This run uses the IHP SG13G2 PDK with a modified .lib file. The gates' delay, capacitance and power values were changed, so the results differ from those of the original IHP SG13G2. The other PDK files (.lef, .gds, wire RC) are unchanged.

==> src/rtl/pan_collector.sv <==
// pan_collector: gathers a variable-length BCD PAN from a digit stream,
// flags short/long/non-decimal input, and holds the finished record behind
// a valid/ready handshake so the downstream checker can stall the source.
//
// Handshake: the record is offered while out_valid is high and is consumed
// on any rising edge where out_valid && out_ready. The offer never drops
// before consumption, and the held fields stay constant while it stands.
// in_ready tells the digit source whether start/digit/pan_end are accepted
// this cycle. It is low only while a record waits with out_ready low.
module pan_collector #(
  parameter int MIN_LEN    = 12,
  parameter int MAX_LEN    = 19,
  parameter int IIN_DIGITS = 6
) (
  input  logic                 clk,
  input  logic                 rst,
  input  logic                 start,
  input  logic                 pan_end,
  input  logic                 digit_valid,
  input  logic [3:0]           digit_in,
  output logic                 in_ready,
  output logic                 out_valid,
  input  logic                 out_ready,
  output logic [4*MAX_LEN-1:0] pan_bcd,
  output logic [4:0]           len_final,
  output logic [31:0]          iin_prefix,
  output logic                 err_short,
  output logic                 err_long,
  output logic                 err_digit,
  output logic                 card_done,
  output logic                 aborted
);

  typedef enum logic [1:0] {
    IDLE    = 2'd0,
    COLLECT = 2'd1,
    HOLD    = 2'd2
  } state_t;

  state_t     state;
  state_t     state_next;
  logic [4:0] count;
  logic [4:0] len_next;
  logic       clear;
  logic       accept;
  logic       bad_digit;
  logic       overflow;
  logic       finish;
  logic       restart;

  // State register; reset drops any partial card without a pulse.
  always_ff @(posedge clk or posedge rst) begin
    if (rst) state <= IDLE;
    else     state <= state_next;
  end

  // Next state plus per-cycle datapath controls, with start taking priority.
  always_comb begin
    state_next = state;
    clear      = 1'b0;
    accept     = 1'b0;
    bad_digit  = 1'b0;
    overflow   = 1'b0;
    finish     = 1'b0;
    restart    = 1'b0;
    case (state)
      IDLE: begin
        if (start) begin
          clear      = 1'b1;
          state_next = COLLECT;
        end
      end
      COLLECT: begin
        if (start) begin
          // Restart drops any digit or pan_end that arrives in the same cycle.
          clear   = 1'b1;
          restart = 1'b1;
        end else begin
          if (digit_valid) begin
            if (digit_in > 4'd9)              bad_digit = 1'b1;
            else if (count < 5'(MAX_LEN))     accept    = 1'b1;
            else                              overflow  = 1'b1;
          end
          if (pan_end) begin
            finish     = 1'b1;
            state_next = HOLD;
          end
        end
      end
      HOLD: begin
        if (out_ready) begin
          if (start) begin
            clear      = 1'b1;
            state_next = COLLECT;
          end else begin
            state_next = IDLE;
          end
        end
      end
      default: state_next = IDLE;
    endcase
  end

  // A digit accepted together with pan_end still counts toward the length.
  assign len_next  = count + {4'd0, accept};
  assign in_ready  = (state != HOLD) || out_ready;
  assign out_valid = (state == HOLD);

  // Digit buffer, counters, sticky error flags and one-cycle pulses.
  always_ff @(posedge clk or posedge rst) begin
    if (rst) begin
      pan_bcd    <= '0;
      count      <= '0;
      len_final  <= '0;
      iin_prefix <= '0;
      err_short  <= 1'b0;
      err_long   <= 1'b0;
      err_digit  <= 1'b0;
      card_done  <= 1'b0;
      aborted    <= 1'b0;
    end else begin
      card_done <= finish;
      aborted   <= restart;
      if (clear) begin
        pan_bcd    <= '0;
        count      <= '0;
        len_final  <= '0;
        iin_prefix <= '0;
        err_short  <= 1'b0;
        err_long   <= 1'b0;
        err_digit  <= 1'b0;
      end else begin
        if (accept) begin
          for (int i = 0; i < MAX_LEN; i++) begin
            if (count == 5'(i)) pan_bcd[4*i +: 4] <= digit_in;
          end
          for (int i = 0; i < IIN_DIGITS; i++) begin
            if (count == 5'(i)) iin_prefix[4*i +: 4] <= digit_in;
          end
          count <= len_next;
        end
        if (bad_digit) err_digit <= 1'b1;
        if (overflow)  err_long  <= 1'b1;
        if (finish) begin
          len_final <= len_next;
          err_short <= (len_next < 5'(MIN_LEN));
        end
      end
    end
  end

endmodule
==> config.mk <==
export PLATFORM = ihp-sg13g2
export DESIGN_NAME = pan_collector
export DESIGN_NICKNAME = d
export VERILOG_FILES = /design/src/rtl/pan_collector.sv
export SDC_FILE = /design/constraint.sdc
export NUM_CORES = 1
export LEC_CHECK = 0
export BUFFER_PORTS_ARGS = -buffer_cell sg13g2_buf_4
export CAP_MARGIN = 20
export CORE_MARGIN = 18
export CORE_UTILIZATION = 45
export DETAILED_ROUTE_END_ITERATION = 8
export LIB_FILES = /design/modified/sg13g2_stdcell_typ_1p20V_25C.lib
export PLACE_DENSITY = 0.71
export SETUP_SLACK_MARGIN = 0.4
export SKIP_LAST_GASP = 1
export SLEW_MARGIN = 0
export SYNTH_ARGS = -nofsm -noshare
export SYNTH_HDL_FRONTEND = slang
export SYNTH_SLANG_ARGS = --single-unit
==> constraint.sdc <==
create_clock -name clk -period 1.9 [get_ports clk]
set_clock_uncertainty 0.15 [all_clocks]
set_input_delay 0.095 -clock clk [delete_from_list [all_inputs] [get_ports clk]]
set_output_delay 0.095 -clock clk [all_outputs]
set_load 0.01 [all_outputs]
==> ihp-sg13g2_excerpts/config.mk <==
# From ihp-sg13g2/config.mk (excerpt)
# A value set with ?= is a default, which the design's own settings replace.
export DONT_USE_CELLS += \
sg13g2_lgcp_1 \
sg13g2_sighold \
sg13g2_slgcp_1 \
sg13g2_dfrbp_2
export MIN_ROUTING_LAYER    ?= Metal2
export MAX_ROUTING_LAYER    ?= Metal5
==> ihp-sg13g2_excerpts/tech.lef <==
# From ihp-sg13g2/lef/sg13g2_tech.lef (excerpt)
LAYER Metal1
  TYPE ROUTING ;
  DIRECTION HORIZONTAL ;
  PITCH 0.42 ;
  WIDTH 0.16 ;
END Metal1
LAYER Metal2
  TYPE ROUTING ;
  DIRECTION VERTICAL ;
  PITCH 0.48 ;
  WIDTH 0.20 ;
END Metal2
LAYER Metal3
  TYPE ROUTING ;
  DIRECTION HORIZONTAL ;
  PITCH 0.42 ;
  WIDTH 0.20 ;
END Metal3
LAYER Metal4
  TYPE ROUTING ;
  DIRECTION VERTICAL ;
  PITCH 0.48 ;
  WIDTH 0.20 ;
END Metal4
LAYER Metal5
  TYPE ROUTING ;
  DIRECTION HORIZONTAL ;
  PITCH 0.42 ;
  WIDTH 0.20 ;
END Metal5
# From ihp-sg13g2/lef/sg13g2_stdcell.lef (excerpt)
SITE CoreSite
  CLASS CORE ;
  SIZE 0.48 BY 3.78 ;
END CoreSite
==> ihp-sg13g2_excerpts/setRC.tcl <==
# From ihp-sg13g2/setRC.tcl (excerpt)
# kohm/um and pF/um, for estimates until the routed wires are extracted.
set_layer_rc -layer Metal2 -resistance 2.53519E-03 -capacitance 1.69121E-04
set_layer_rc -layer Metal3 -resistance 1.54329E-03 -capacitance 1.82832E-04
set_layer_rc -layer Metal4 -resistance 6.31424E-04 -capacitance 1.66454E-04
set_layer_rc -layer Metal5 -resistance 6.84051E-04 -capacitance 8.57431E-05
set_wire_rc -signal -resistance 2.07259E-03 -capacitance 1.73072E-04
set_wire_rc -clock -resistance 2.48603E-03 -capacitance 1.44812E-04
==> ihp-sg13g2_excerpts/modified/cells.lib <==
/* modified .lib (not the original values) */
/* An excerpt, not the whole library; the values are the modified ones that the flow read. It holds,
   for a selection of cell families, the type with the most total area after synthesis. It also
   covers part of the worst setup path after layout. Some of that path's arcs have their delay
   table, with only the index points near the path's slews and loads. Further tables are examples,
   with their first few index points only. Other cells, attributes and tables are omitted. */
/* /design/modified/sg13g2_stdcell_typ_1p20V_25C.lib (modified) */
library (sg13g2_stdcell_typ_1p20V_25C) {
  delay_model : table_lookup;
  capacitive_load_unit (1,pf);
  leakage_power_unit : "1pW";
  time_unit : "1ns";
  voltage_unit : "1V";
  nom_voltage : 1.2;
  power_lut_template (POWER_7x7ds1) {
    variable_1 : input_transition_time;
    variable_2 : total_output_net_capacitance;
  }
  lu_table_template (TIMING_DELAY_7x7ds1) {
    variable_1 : input_net_transition;
    variable_2 : total_output_net_capacitance;
  }
  power_lut_template (passive_POWER_7x1ds1) {
    variable_1 : input_transition_time;
  }
  cell (sg13g2_a21oi_1) {
    area : 9.072;
    cell_leakage_power : 115.622;
    pin (Y) {
      direction : "output";
      function : "!((A1*A2)+B1)";
      timing () {
        related_pin : "A2";
        timing_sense : negative_unate;
        timing_type : combinational;
        cell_rise (TIMING_DELAY_7x7ds1) {
          index_1 ("0.0186, 0.0966");
          index_2 ("0.001, 0.0234");
          values ( \
            "0.0472531, 0.160348", \
            "0.0714871, 0.188888" \
          );
        }
      }
    }
    pin (A1) {
      direction : "input";
      capacitance : 0.00385782;
    }
    pin (A2) {
      direction : "input";
      capacitance : 0.00390335;
    }
    pin (B1) {
      direction : "input";
      capacitance : 0.00368421;
    }
  }
  cell (sg13g2_and2_1) {
    area : 9.072;
    cell_leakage_power : 192.654;
    pin (X) {
      direction : "output";
      function : "(A*B)";
    }
    pin (A) {
      direction : "input";
      capacitance : 0.00282224;
    }
    pin (B) {
      direction : "input";
      capacitance : 0.00281509;
    }
  }
  cell (sg13g2_and4_1) {
    area : 14.5152;
    pin (X) {
      direction : "output";
      function : "(A*B*C*D)";
      timing () {
        related_pin : "D";
        timing_sense : positive_unate;
        timing_type : combinational;
        cell_rise (TIMING_DELAY_7x7ds1) {
          index_1 ("0.174, 0.3294, 0.6408");
          index_2 ("0.0234, 0.039");
          values ( \
            "0.160729, 0.187508", \
            "0.180949, 0.208199", \
            "0.21162, 0.239562" \
          );
        }
      }
    }
    pin (A) {
      direction : "input";
      capacitance : 0.00263044;
    }
    pin (B) {
      direction : "input";
      capacitance : 0.00277033;
    }
    pin (C) {
      direction : "input";
      capacitance : 0.00276522;
    }
    pin (D) {
      direction : "input";
      capacitance : 0.00277406;
    }
  }
  cell (sg13g2_buf_1) {
    area : 7.2576;
    cell_leakage_power : 151.134;
    pin (X) {
      direction : "output";
      function : "A";
      timing () {
        related_pin : "A";
        timing_sense : positive_unate;
        timing_type : combinational;
        cell_fall (TIMING_DELAY_7x7ds1) {
          index_1 ("0.0186, 0.0966, 0.174");
          index_2 ("0.0234, 0.039");
          values ( \
            "0.0636557, 0.0842367", \
            "0.0838602, 0.10448", \
            "0.0964438, 0.117128" \
          );
        }
      }
      internal_power () {
        related_pin : "A";
        rise_power (POWER_7x7ds1) {
          index_1 ("0.0186, 0.0966, 0.174");
          index_2 ("0.001, 0.0234");
          values ( \
            "0.00302864, 0.00324594", \
            "0.00288482, 0.00306293", \
            "0.00290495, 0.00303561" \
          );
        }
      }
    }
    pin (A) {
      direction : "input";
      capacitance : 0.00287451;
    }
  }
  cell (sg13g2_dfrbpq_1) {
    area : 48.9888;
    cell_leakage_power : 377.782;
    pin (Q) {
      direction : "output";
      function : "IQ";
      timing () {
        related_pin : "CLK";
        timing_sense : non_unate;
        timing_type : rising_edge;
        cell_fall (TIMING_DELAY_7x7ds1) {
          index_1 ("0.0186, 0.0966, 0.174");
          index_2 ("0.0234, 0.039");
          values ( \
            "0.227939, 0.265667", \
            "0.26907, 0.306947", \
            "0.296597, 0.334433" \
          );
        }
      }
    }
    pin (CLK) {
      direction : "input";
      capacitance : 0.0026035;
      internal_power () {
        rise_power (passive_POWER_7x1ds1) {
          index_1 ("0.0186, 0.0966");
          values ( \
            "0.00718042, 0.00692933" \
          );
        }
      }
    }
    pin (D) {
      direction : "input";
      capacitance : 0.00133444;
    }
    pin (RESET_B) {
      direction : "input";
      capacitance : 0.00478146;
    }
    ff (IQ,IQN) {
      clear : "RESET_B'";
      clocked_on : "CLK";
      next_state : "D";
    }
  }
  cell (sg13g2_inv_1) {
    area : 5.4432;
    cell_leakage_power : 49.7725;
    pin (Y) {
      direction : "output";
      function : "!(A)";
      timing () {
        related_pin : "A";
        timing_sense : negative_unate;
        timing_type : combinational;
        cell_rise (TIMING_DELAY_7x7ds1) {
          index_1 ("0.0186, 0.0966");
          index_2 ("0.001, 0.0234, 0.039");
          values ( \
            "0.0127501, 0.0526361, 0.0794449", \
            "0.0246967, 0.078975, 0.106852" \
          );
        }
      }
    }
    pin (A) {
      direction : "input";
      capacitance : 0.00378503;
    }
  }
  cell (sg13g2_mux2_1) {
    area : 18.144;
    cell_leakage_power : 204.461;
    pin (X) {
      direction : "output";
      function : "(!S*A0)+(S*A1)";
      timing () {
        related_pin : "A0";
        timing_sense : positive_unate;
        timing_type : combinational;
        cell_rise (TIMING_DELAY_7x7ds1) {
          index_1 ("0.0186, 0.0966, 0.174");
          index_2 ("0.001, 0.0234");
          values ( \
            "0.074652, 0.141382", \
            "0.108209, 0.175254", \
            "0.131045, 0.198933" \
          );
        }
      }
      internal_power () {
        related_pin : "S";
        rise_power (POWER_7x7ds1) {
          index_1 ("0.0186, 0.0966, 0.174");
          index_2 ("0.001, 0.0234, 0.039");
          values ( \
            "0.00508299, 0.00529613, 0.00531153", \
            "0.00503184, 0.00523417, 0.00526687", \
            "0.00501437, 0.00517705, 0.00521154" \
          );
        }
      }
    }
    pin (A0) {
      direction : "input";
      capacitance : 0.00361472;
    }
    pin (A1) {
      direction : "input";
      capacitance : 0.00374999;
    }
    pin (S) {
      direction : "input";
      capacitance : 0.0065654;
    }
  }
  cell (sg13g2_nand3_1) {
    area : 9.072;
    cell_leakage_power : 63.6449;
    pin (Y) {
      direction : "output";
      function : "!(A*B*C)";
    }
    pin (A) {
      direction : "input";
      capacitance : 0.0038013;
    }
    pin (B) {
      direction : "input";
      capacitance : 0.00397253;
    }
    pin (C) {
      direction : "input";
      capacitance : 0.0039325;
    }
  }
  cell (sg13g2_nand4_1) {
    area : 10.8864;
    pin (Y) {
      direction : "output";
      function : "!(A*B*C*D)";
      timing () {
        related_pin : "D";
        timing_sense : negative_unate;
        timing_type : combinational;
        cell_fall (TIMING_DELAY_7x7ds1) {
          index_1 ("0.0186, 0.0966, 0.174");
          index_2 ("0.001, 0.0234");
          values ( \
            "0.0671946, 0.211321", \
            "0.0881231, 0.234888", \
            "0.102465, 0.253883" \
          );
        }
      }
    }
    pin (A) {
      direction : "input";
      capacitance : 0.00378976;
    }
    pin (B) {
      direction : "input";
      capacitance : 0.00397365;
    }
    pin (C) {
      direction : "input";
      capacitance : 0.00399837;
    }
    pin (D) {
      direction : "input";
      capacitance : 0.00395913;
    }
  }
  cell (sg13g2_nor2_2) {
    area : 10.8864;
    pin (Y) {
      direction : "output";
      function : "!(A+B)";
      timing () {
        related_pin : "A";
        timing_sense : negative_unate;
        timing_type : combinational;
        cell_rise (TIMING_DELAY_7x7ds1) {
          index_1 ("0.0186, 0.0966, 0.174");
          index_2 ("0.039, 0.0648");
          values ( \
            "0.171263, 0.255652", \
            "0.206848, 0.291715", \
            "0.23682, 0.323377" \
          );
        }
      }
    }
    pin (A) {
      direction : "input";
      capacitance : 0.00655775;
    }
    pin (B) {
      direction : "input";
      capacitance : 0.00633288;
    }
  }
  cell (sg13g2_nor3_1) {
    area : 9.072;
    cell_leakage_power : 77.0181;
    pin (Y) {
      direction : "output";
      function : "!(A+B+C)";
    }
    pin (A) {
      direction : "input";
      capacitance : 0.00340241;
    }
    pin (B) {
      direction : "input";
      capacitance : 0.00341515;
    }
    pin (C) {
      direction : "input";
      capacitance : 0.0032756;
    }
  }
  cell (sg13g2_o21ai_1) {
    area : 9.072;
    cell_leakage_power : 116.509;
    pin (Y) {
      direction : "output";
      function : "!((A1+A2)*B1)";
      timing () {
        related_pin : "A1";
        timing_sense : negative_unate;
        timing_type : combinational;
        cell_rise (TIMING_DELAY_7x7ds1) {
          index_1 ("0.0186, 0.0966, 0.174");
          index_2 ("0.001, 0.0234");
          values ( \
            "0.0427786, 0.143121", \
            "0.0610229, 0.16386", \
            "0.0728858, 0.18161" \
          );
        }
      }
    }
    pin (A1) {
      direction : "input";
      capacitance : 0.00333783;
    }
    pin (A2) {
      direction : "input";
      capacitance : 0.00330719;
    }
    pin (B1) {
      direction : "input";
      capacitance : 0.00317753;
    }
  }
  cell (sg13g2_or2_1) {
    area : 9.072;
    cell_leakage_power : 82.7244;
    pin (X) {
      direction : "output";
      function : "(A+B)";
      timing () {
        related_pin : "A";
        timing_sense : positive_unate;
        timing_type : combinational;
        cell_rise (TIMING_DELAY_7x7ds1) {
          index_1 ("0.0186, 0.0966");
          index_2 ("0.001, 0.0234, 0.039");
          values ( \
            "0.0400204, 0.0868621, 0.1177", \
            "0.0664066, 0.11362, 0.144495" \
          );
        }
      }
    }
    pin (A) {
      direction : "input";
      capacitance : 0.00214781;
    }
    pin (B) {
      direction : "input";
      capacitance : 0.00199849;
    }
  }
  cell (sg13g2_tielo) {
    area : 7.2576;
    cell_leakage_power : 78.6733;
    pin (L_LO) {
      direction : "output";
      function : "0";
    }
  }
}
The following results are with the modified .lib, not the original.
== Word level (Yosys, flattened, before mapping) ==
Index checks and enable logic that the tools add are counted.

* Add/sub/neg operators: 1
* Multiply operators: 0
* Divide/modulo/power cells: 0
* $lt $le $gt $ge: 3
* Equal/unequal tests: 25
* Shift operators: 0
* Muxes and demuxes: 60
* Bitwise logic cells: 0
* Reduce and logical (&&, ||, !) cells: 47

{| class="wikitable"
|+ Operator list
! operator !! number
|-
| $mux W76 || 2
|-
| $mux W4 || 19
|-
| $mux W24 || 2
|-
| $reduce_bool A2 Y1 || 23
|-
| $eq A5 B4 Y1 const B || 8
|-
| $reduce_and A2 Y1 || 19
|-
| $mux W1 || 27
|-
| $eq A5 B3 Y1 const B || 4
|-
| $mux W5 || 4
|-
| $eq A5 B5 Y1 const B || 3
|-
| $eq A5 B2 Y1 const B || 2
|-
| $mux W2 || 4
|-
| $ne A2 B2 Y1 const B || 4
|-
| $pmux W2 S3 || 1
|-
| $add A5 B1 Y5 || 1
|-
| $eq A5 B1 Y1 const B || 1
|-
| $logic_not A5 Y1 || 1
|-
| $lt A5 B4 Y1 const B || 1
|-
| $lt A5 B5 Y1 const B || 1
|-
| $gt A4 B4 Y1 const B || 1
|-
| $reduce_and A4 Y1 || 1
|-
| $eq A2 B1 Y1 const B || 1
|-
| $eq A2 B2 Y1 const B || 1
|-
| $logic_not A2 Y1 || 1
|-
| other kinds (4) || 4
|}

* Register bits: 117
* Latch bits: 0
* RAM bits: 0
* Memory bits (read-only): 0
* Bits of input ports: 10
* Output and inout port bits: 120
* Word-level logic and storage cells: 169
* Memories kept: 0

== Depth between registers and ports, before layout ==
* Word-level depth: 10
* Gate-level depth with buffers: 8
* Mapped depth without buffers: 5

== Worst setup path before layout ==
No wires, ideal clock.

* Path type: reg-to-reg
* Start point: reg state[0]
* End point: reg pan_bcd[45]
* Library setup time: 0.132 ns
* Arrival time: 0.940 ns
* Required time: 1.618 ns
* Setup slack: 0.677 ns
* Stages on the path, launching flop included: 7
* Path buffers: 2
* Clock period less this slack: 1.223 ns
* Cells stage by stage: dfrbpq_1 nor2b_1 buf_2 nand4_1 buf_4 nor3_2 mux2_1

* Word-level cells in the longest chain between the ends: 5
* Elaborated cells on any way between the ends: 10
* Classes of those cells: 2 x eq/ne; 3 x mux; 5 x reduce/logical

{| class="wikitable"
|+ RTL lines
! item !! RTL line !! source
|-
| start, declared || 40 || <nowiki>state_t state;</nowiki>
|-
| start signal, assigned || 54 || <nowiki>else state <= state_next;</nowiki>
|-
| $eq A2 B1 Y1 or $logic_not A2 Y1 (tied branches) || 66 || <nowiki>case (state)</nowiki>
|-
| $reduce_or A2 Y1 (no source line) || n/a ||
|-
| $pmux W1 S2 || 66 ||
|-
| $reduce_bool A2 Y1 (no source line) || n/a ||
|-
| $reduce_and A2 Y1 (no source line) || n/a ||
|-
| end signal, assigned by index || 135 || <nowiki>if (count == 5'(i)) pan_bcd[4*i +: 4] <= digit_in;</nowiki>
|-
| end, declared || 24 || <nowiki>output logic [4*MAX_LEN-1:0] pan_bcd,</nowiki>
|}

Several ways; a longest one is shown, not always the timed one.
A chain may end at the register's enable or synchronous reset.

== Worst setup path in the final report ==
* Start point: reg count[2]
* End point: reg iin_prefix[2]

* Word-level cells in the longest chain between the ends: 8
* Elaborated cells on any way between the ends: 10
* Classes of those cells: 1 x order compare; 5 x mux; 4 x reduce/logical

{| class="wikitable"
|+ RTL lines
! item !! RTL line !! source
|-
| start, declared || 42 || <nowiki>logic [4:0] count;</nowiki>
|-
| start signal, assigned || 140 || <nowiki>count <= len_next;</nowiki>
|-
| $lt A5 B5 Y1 || 81 || <nowiki>else if (count < 5'(MAX_LEN)) accept = 1'b1;</nowiki>
|-
| $mux W1 || 81 ||
|-
| $mux W1 || 80 || <nowiki>if (digit_in > 4'd9) bad_digit = 1'b1;</nowiki>
|-
| $mux W1 || 79 || <nowiki>if (digit_valid) begin</nowiki>
|-
| $mux W1 || 74 || <nowiki>if (start) begin</nowiki>
|-
| $mux W1 || 66 ||
|-
| $reduce_bool A2 Y1 (no source line) || n/a ||
|-
| $reduce_and A2 Y1 (no source line) * || n/a ||
|-
| end signal, assigned by index || 138 || <nowiki>if (count == 5'(i)) iin_prefix[4*i +: 4] <= digit_in;</nowiki>
|-
| end, declared || 26 || <nowiki>output logic [31:0] iin_prefix,</nowiki>
|}

Every way passes the cells marked *; elsewhere a longest branch is shown, timed or not.

== The excerpt's cells in the synthesized netlist ==
{| class="wikitable"
|+ Cells by type
! cell !! number !! area (um^2)
|-
| dfrbpq_1 || 93 || 4,556.0
|-
| mux2_1 || 32 || 580.6
|-
| buf_1 || 74 || 537.1
|-
| o21ai_1 || 57 || 517.1
|-
| a21oi_1 || 56 || 508.0
|-
| nand3_1 || 50 || 453.6
|-
| and2_1 || 39 || 353.8
|-
| nand4_1 || 24 || 261.3
|-
| nor3_1 || 8 || 72.6
|-
| inv_1 || 9 || 49.0
|-
| and4_1 || 3 || 43.5
|-
| nor2_2 || 1 || 10.9
|-
| or2_1 || 1 || 9.1
|-
| tielo || 1 || 7.3
|-
| types not in the excerpt (13) || 48 || 486.3
|-
| total || 496 || 8,446.0
|}

== Cell delays on the worst setup path of the routed design ==
Extracted parasitics: loads include the wires, and delays are computed at the effective capacitance, not at the whole load.

* Path type: reg-to-reg
* Clock arrival at the launching flip-flop: 0.2029 ns

{| class="wikitable"
|+ Arcs
! cell !! arc !! transitions !! input wire delay (ns) !! input transition (ns) !! output load (pF) !! cell delay (ns) !! output arrival (ns)
|-
| dfrbpq_1 || CLK -> Q || rise -> fall || 0.0000 || 0.0178 || 0.0249 || 0.2309 || 0.4338
|-
| buf_1 || A -> X || fall -> fall || 0.0003 || 0.0896 || 0.0341 || 0.0959 || 0.5300
|-
| nor2_2 || A -> Y || fall -> rise || 0.0004 || 0.0657 || 0.0584 || 0.2556 || 0.7860
|-
| and4_1 || D -> X || rise -> rise || 0.0008 || 0.2844 || 0.0384 || 0.2008 || 0.9876
|-
| buf_1 || A -> X || rise -> rise || 0.0008 || 0.1016 || 0.0437 || 0.1220 || 1.1105
|-
| nand4_1 || D -> Y || rise -> fall || 0.0001 || 0.1080 || 0.0053 || 0.1186 || 1.2292
|-
| a21oi_1 || A2 -> Y || fall -> rise || 0.0000 || 0.0818 || 0.0060 || 0.0929 || 1.3221
|}

* Arrival time: 1.3222 ns
* Required time: 1.8129 ns
* Setup slack: 0.4908 ns

The following results are with the modified .lib, not the original.
==> results.txt <==
Top achievable clock speed: 0.710 GHz
GRT Metal4 Usage: 0%
Vias: 3972
Latest clock arrival within the worst-skew pair: 0.21 ns
Final Util: 57.2%
Crit. End Element: flop
Clock slew at reported path FFs: 0.02 ns
Slowest stage delay, CP: 0.26 ns
WP data arrival: 1.32 ns
Rel. slew slack: 83.9%
Power per Cell Area: 268 mW/mm^2
Port buffer count: 121
Status: finished, violations left
Metal3 Use GR: 13.9%
Final period util: 74.2%
H-tree depth: 4
Initial Utilization: 45.5%
Final weighted congestion in routability-driven placement: 0.550
Antenna Cells: 0
Gr usage total: 8.47%
Largest net degree at the start of global routing: 17
Synthesis-stage register bit count: 93
Setup TNS Final: 0 ns
Tmin final: 1.41 ns
CTS tree: done
Die width: 173 um
Share of cells above drive strength 1: 23.6%
# DRC: 0
Maximum fanout along the worst path: 8
Total gr overflow: 0
Final ANT Viol Nets: 0
Register area share after synthesis: 53.9%
Core box area: 0.0186 mm^2
Syn Area/Cell: 17.0 um^2
Floorplan die height: 173 um
Max-fanout violation count: 1
Hold slack: 0.0118 ns
Area leader, netlist: dfrbpq_1
Busiest grt layer: Metal2
DR pass1 iterations: 4
Post-DP HPWL: 14700 um
Synth top area share: 53.9%
Worst VDD drop: 5.79 mV
CP delay by family, top: simple AND/OR/NAND/NOR gates
Global-route wire length before repair: 29100 um
DRT iter0 DRCs: 230
Area of the die: 0.0299 mm^2
Ports: 130
HP Class: input pin to asynchronous set/reset pin
Fin. max-slew vios: 0
YS warnings: 1
RSZ-0062 raised after global routing: false
Dpl cell area: 0.0100 mm^2
CTS Buf Count: 17
DR vias/cell: 6.29
Top cell by count, worst path: buf_1
Top cells by area, synth: dfrbpq_1, mux2_1, buf_1, o21ai_1, a21oi_1
Worst Path Buf+Inv: 2
Crit-path cells: buf_1 -> nor2_2 -> and4_1 -> buf_1 -> nand4_1 -> a21oi_1
# rows: 36
Routed wire length per instance: 29.7 um
Leakage: 741 nW
CP required: 1.81 ns
Clock sinks: 93
WS Path Type: flop to flop
Post-Syn Area: 0.00845 mm^2
Num tapcells: 0
Worst-margin pin slew: 0.404 ns
Final Instance Area: 0.0106 mm^2
MaxCap Viol Count: 0
CTS root buf: buf_4
Synthesis-to-finish area growth: 25.6%
Failing checks: fanout limit
GRT Metal2 Usage: 20.7%
Setup crit start kind: flop
Nets: 640
Initial antenna violation count: 0
Overall power: 2.84 mW
Vias in the first global route: 4138
Slowest cell on crit path: nor2_2
WL final: 18700 um
CTS Buffer Depth: 2
Yosys cell types: 27
Final Hold Viols: 0
Synth Instances: 496
Final setup viols: 0
-- cell type report --
cell class                      instances  area, um^2
Fill cell                             968        7940
Sequential cell                        93        4560
Multi-Input combinational cell        308        3180
Timing Repair Buffer                  193        2350
Clock buffer                           20         414
Tie cell                                8        58.1
Inverter                                9        49.0
-- worst paths after layout --
path,start,endpoint,slack (ns),cells past startpoint
hold reg to reg,len_final[4],len_final[4],0.14,2
setup reg to reg,count[2],iin_prefix[2],0.49,6
min in group clk,start,aborted,0.08,3
max in group asynchronous,rst,len_final[1],1.20,5
hold / removal,rst,pan_bcd[36],0.01,2
setup / recovery,count[2],iin_prefix[2],0.49,6
-- logic make-up (layout without fill, tap and decap cells) --
| kind of cell | count (synthesis) | count (layout) | synth area share [%] |
|---|---|---|---|
| other | 1 | 8 | 0.0859 |
| buffers and inverters | 94 | 222 | 8.42 |
| multiplexers | 32 | 32 | 6.87 |
| AO/OA/AOI/OAI | 115 | 115 | 12.4 |
| flip-flops | 93 | 93 | 53.9 |
| AND/OR/NAND/NOR | 161 | 161 | 18.2 |
-- cells in the mapped netlist --
cell      count
dfrbpq_1     93
nor2_2        1
mux2_1       32
buf_1        74
nor2b_2       1
a21oi_1      56
buf_2         8
a21o_1        2
or2_1         1
buf_8         1
inv_1         9
nor2b_1       7
nand4_1      24
tielo         1
and2_1       39
o21ai_1      57
nand2_1       3
nor4_1        1
nand2_2       1
nor3_2        4
and4_1        3
nand3_1      50
nor3_1        8
nor2_1        9
buf_4         2
nand2b_1      8
and3_1        1
-- registers in the layout, indices dropped and copies added (netlist names), 2 cells and up --
register    flops
pan_bcd        52
iin_prefix     24
count           5
len_final       5
state           2
-- layout by cell type, fill, tap and decap left out, drive strengths merged --
cell type and instances:
buf 206, dfrbpq 93, o21ai 57, a21oi 56, nand3 50, and2 39
mux2 32, nand4 24, nor3 12, nor2 10, inv 9, nand2b 8
tielo 8, nor2b 8, dlygate4sd3 7, nand2 4, and4 3, a21o 2
and3 1, or2 1, nor4 1
-- timing repair --
action,CTS,global route
setup endpoints to repair,12,12
gates resized for setup,0,3
setup buffers,1,1
endpoints found under the hold margin,27,0
pin swaps,1,0
hold buffers,7,0
-- per-layer routing --
layer / wire, um / vias to the layer above
Metal1: - / 2039
Metal2: 9300 / 1840
Metal3: 9020 / 91
Metal4: 393 / 2
Metal5: 21 / -
-- power breakdown --
part	internal (mW)	switching [mW]	total (mW)
clock	0.343	0.498	0.842
combinational	0.0520	0.186	0.238
sequential	1.75	0.0137	1.76
total	2.15	0.697	2.84
-- stage by stage --
stage / instances / worst slack [ns]
3_3_place_gp: 602 / 0.353
6_report: 631 / 0.491
5_1_grt: 631 / 0.403
4_1_cts: 630 / 0.407
3_5_place_dp: 602 / 0.303
2_1_floorplan: 503 / 0.468
-- worst register-to-register path: cells and delay by family, from the launching register on --
family | cells | stage delay (ns)
DFF | 1 | 0.23
buffers and inverters | 2 | 0.22
AOI/OAI and AO/OA | 1 | 0.09
and+or+nand+nor | 3 | 0.58
No activity file was read; power rests on OpenSTA's default activity.
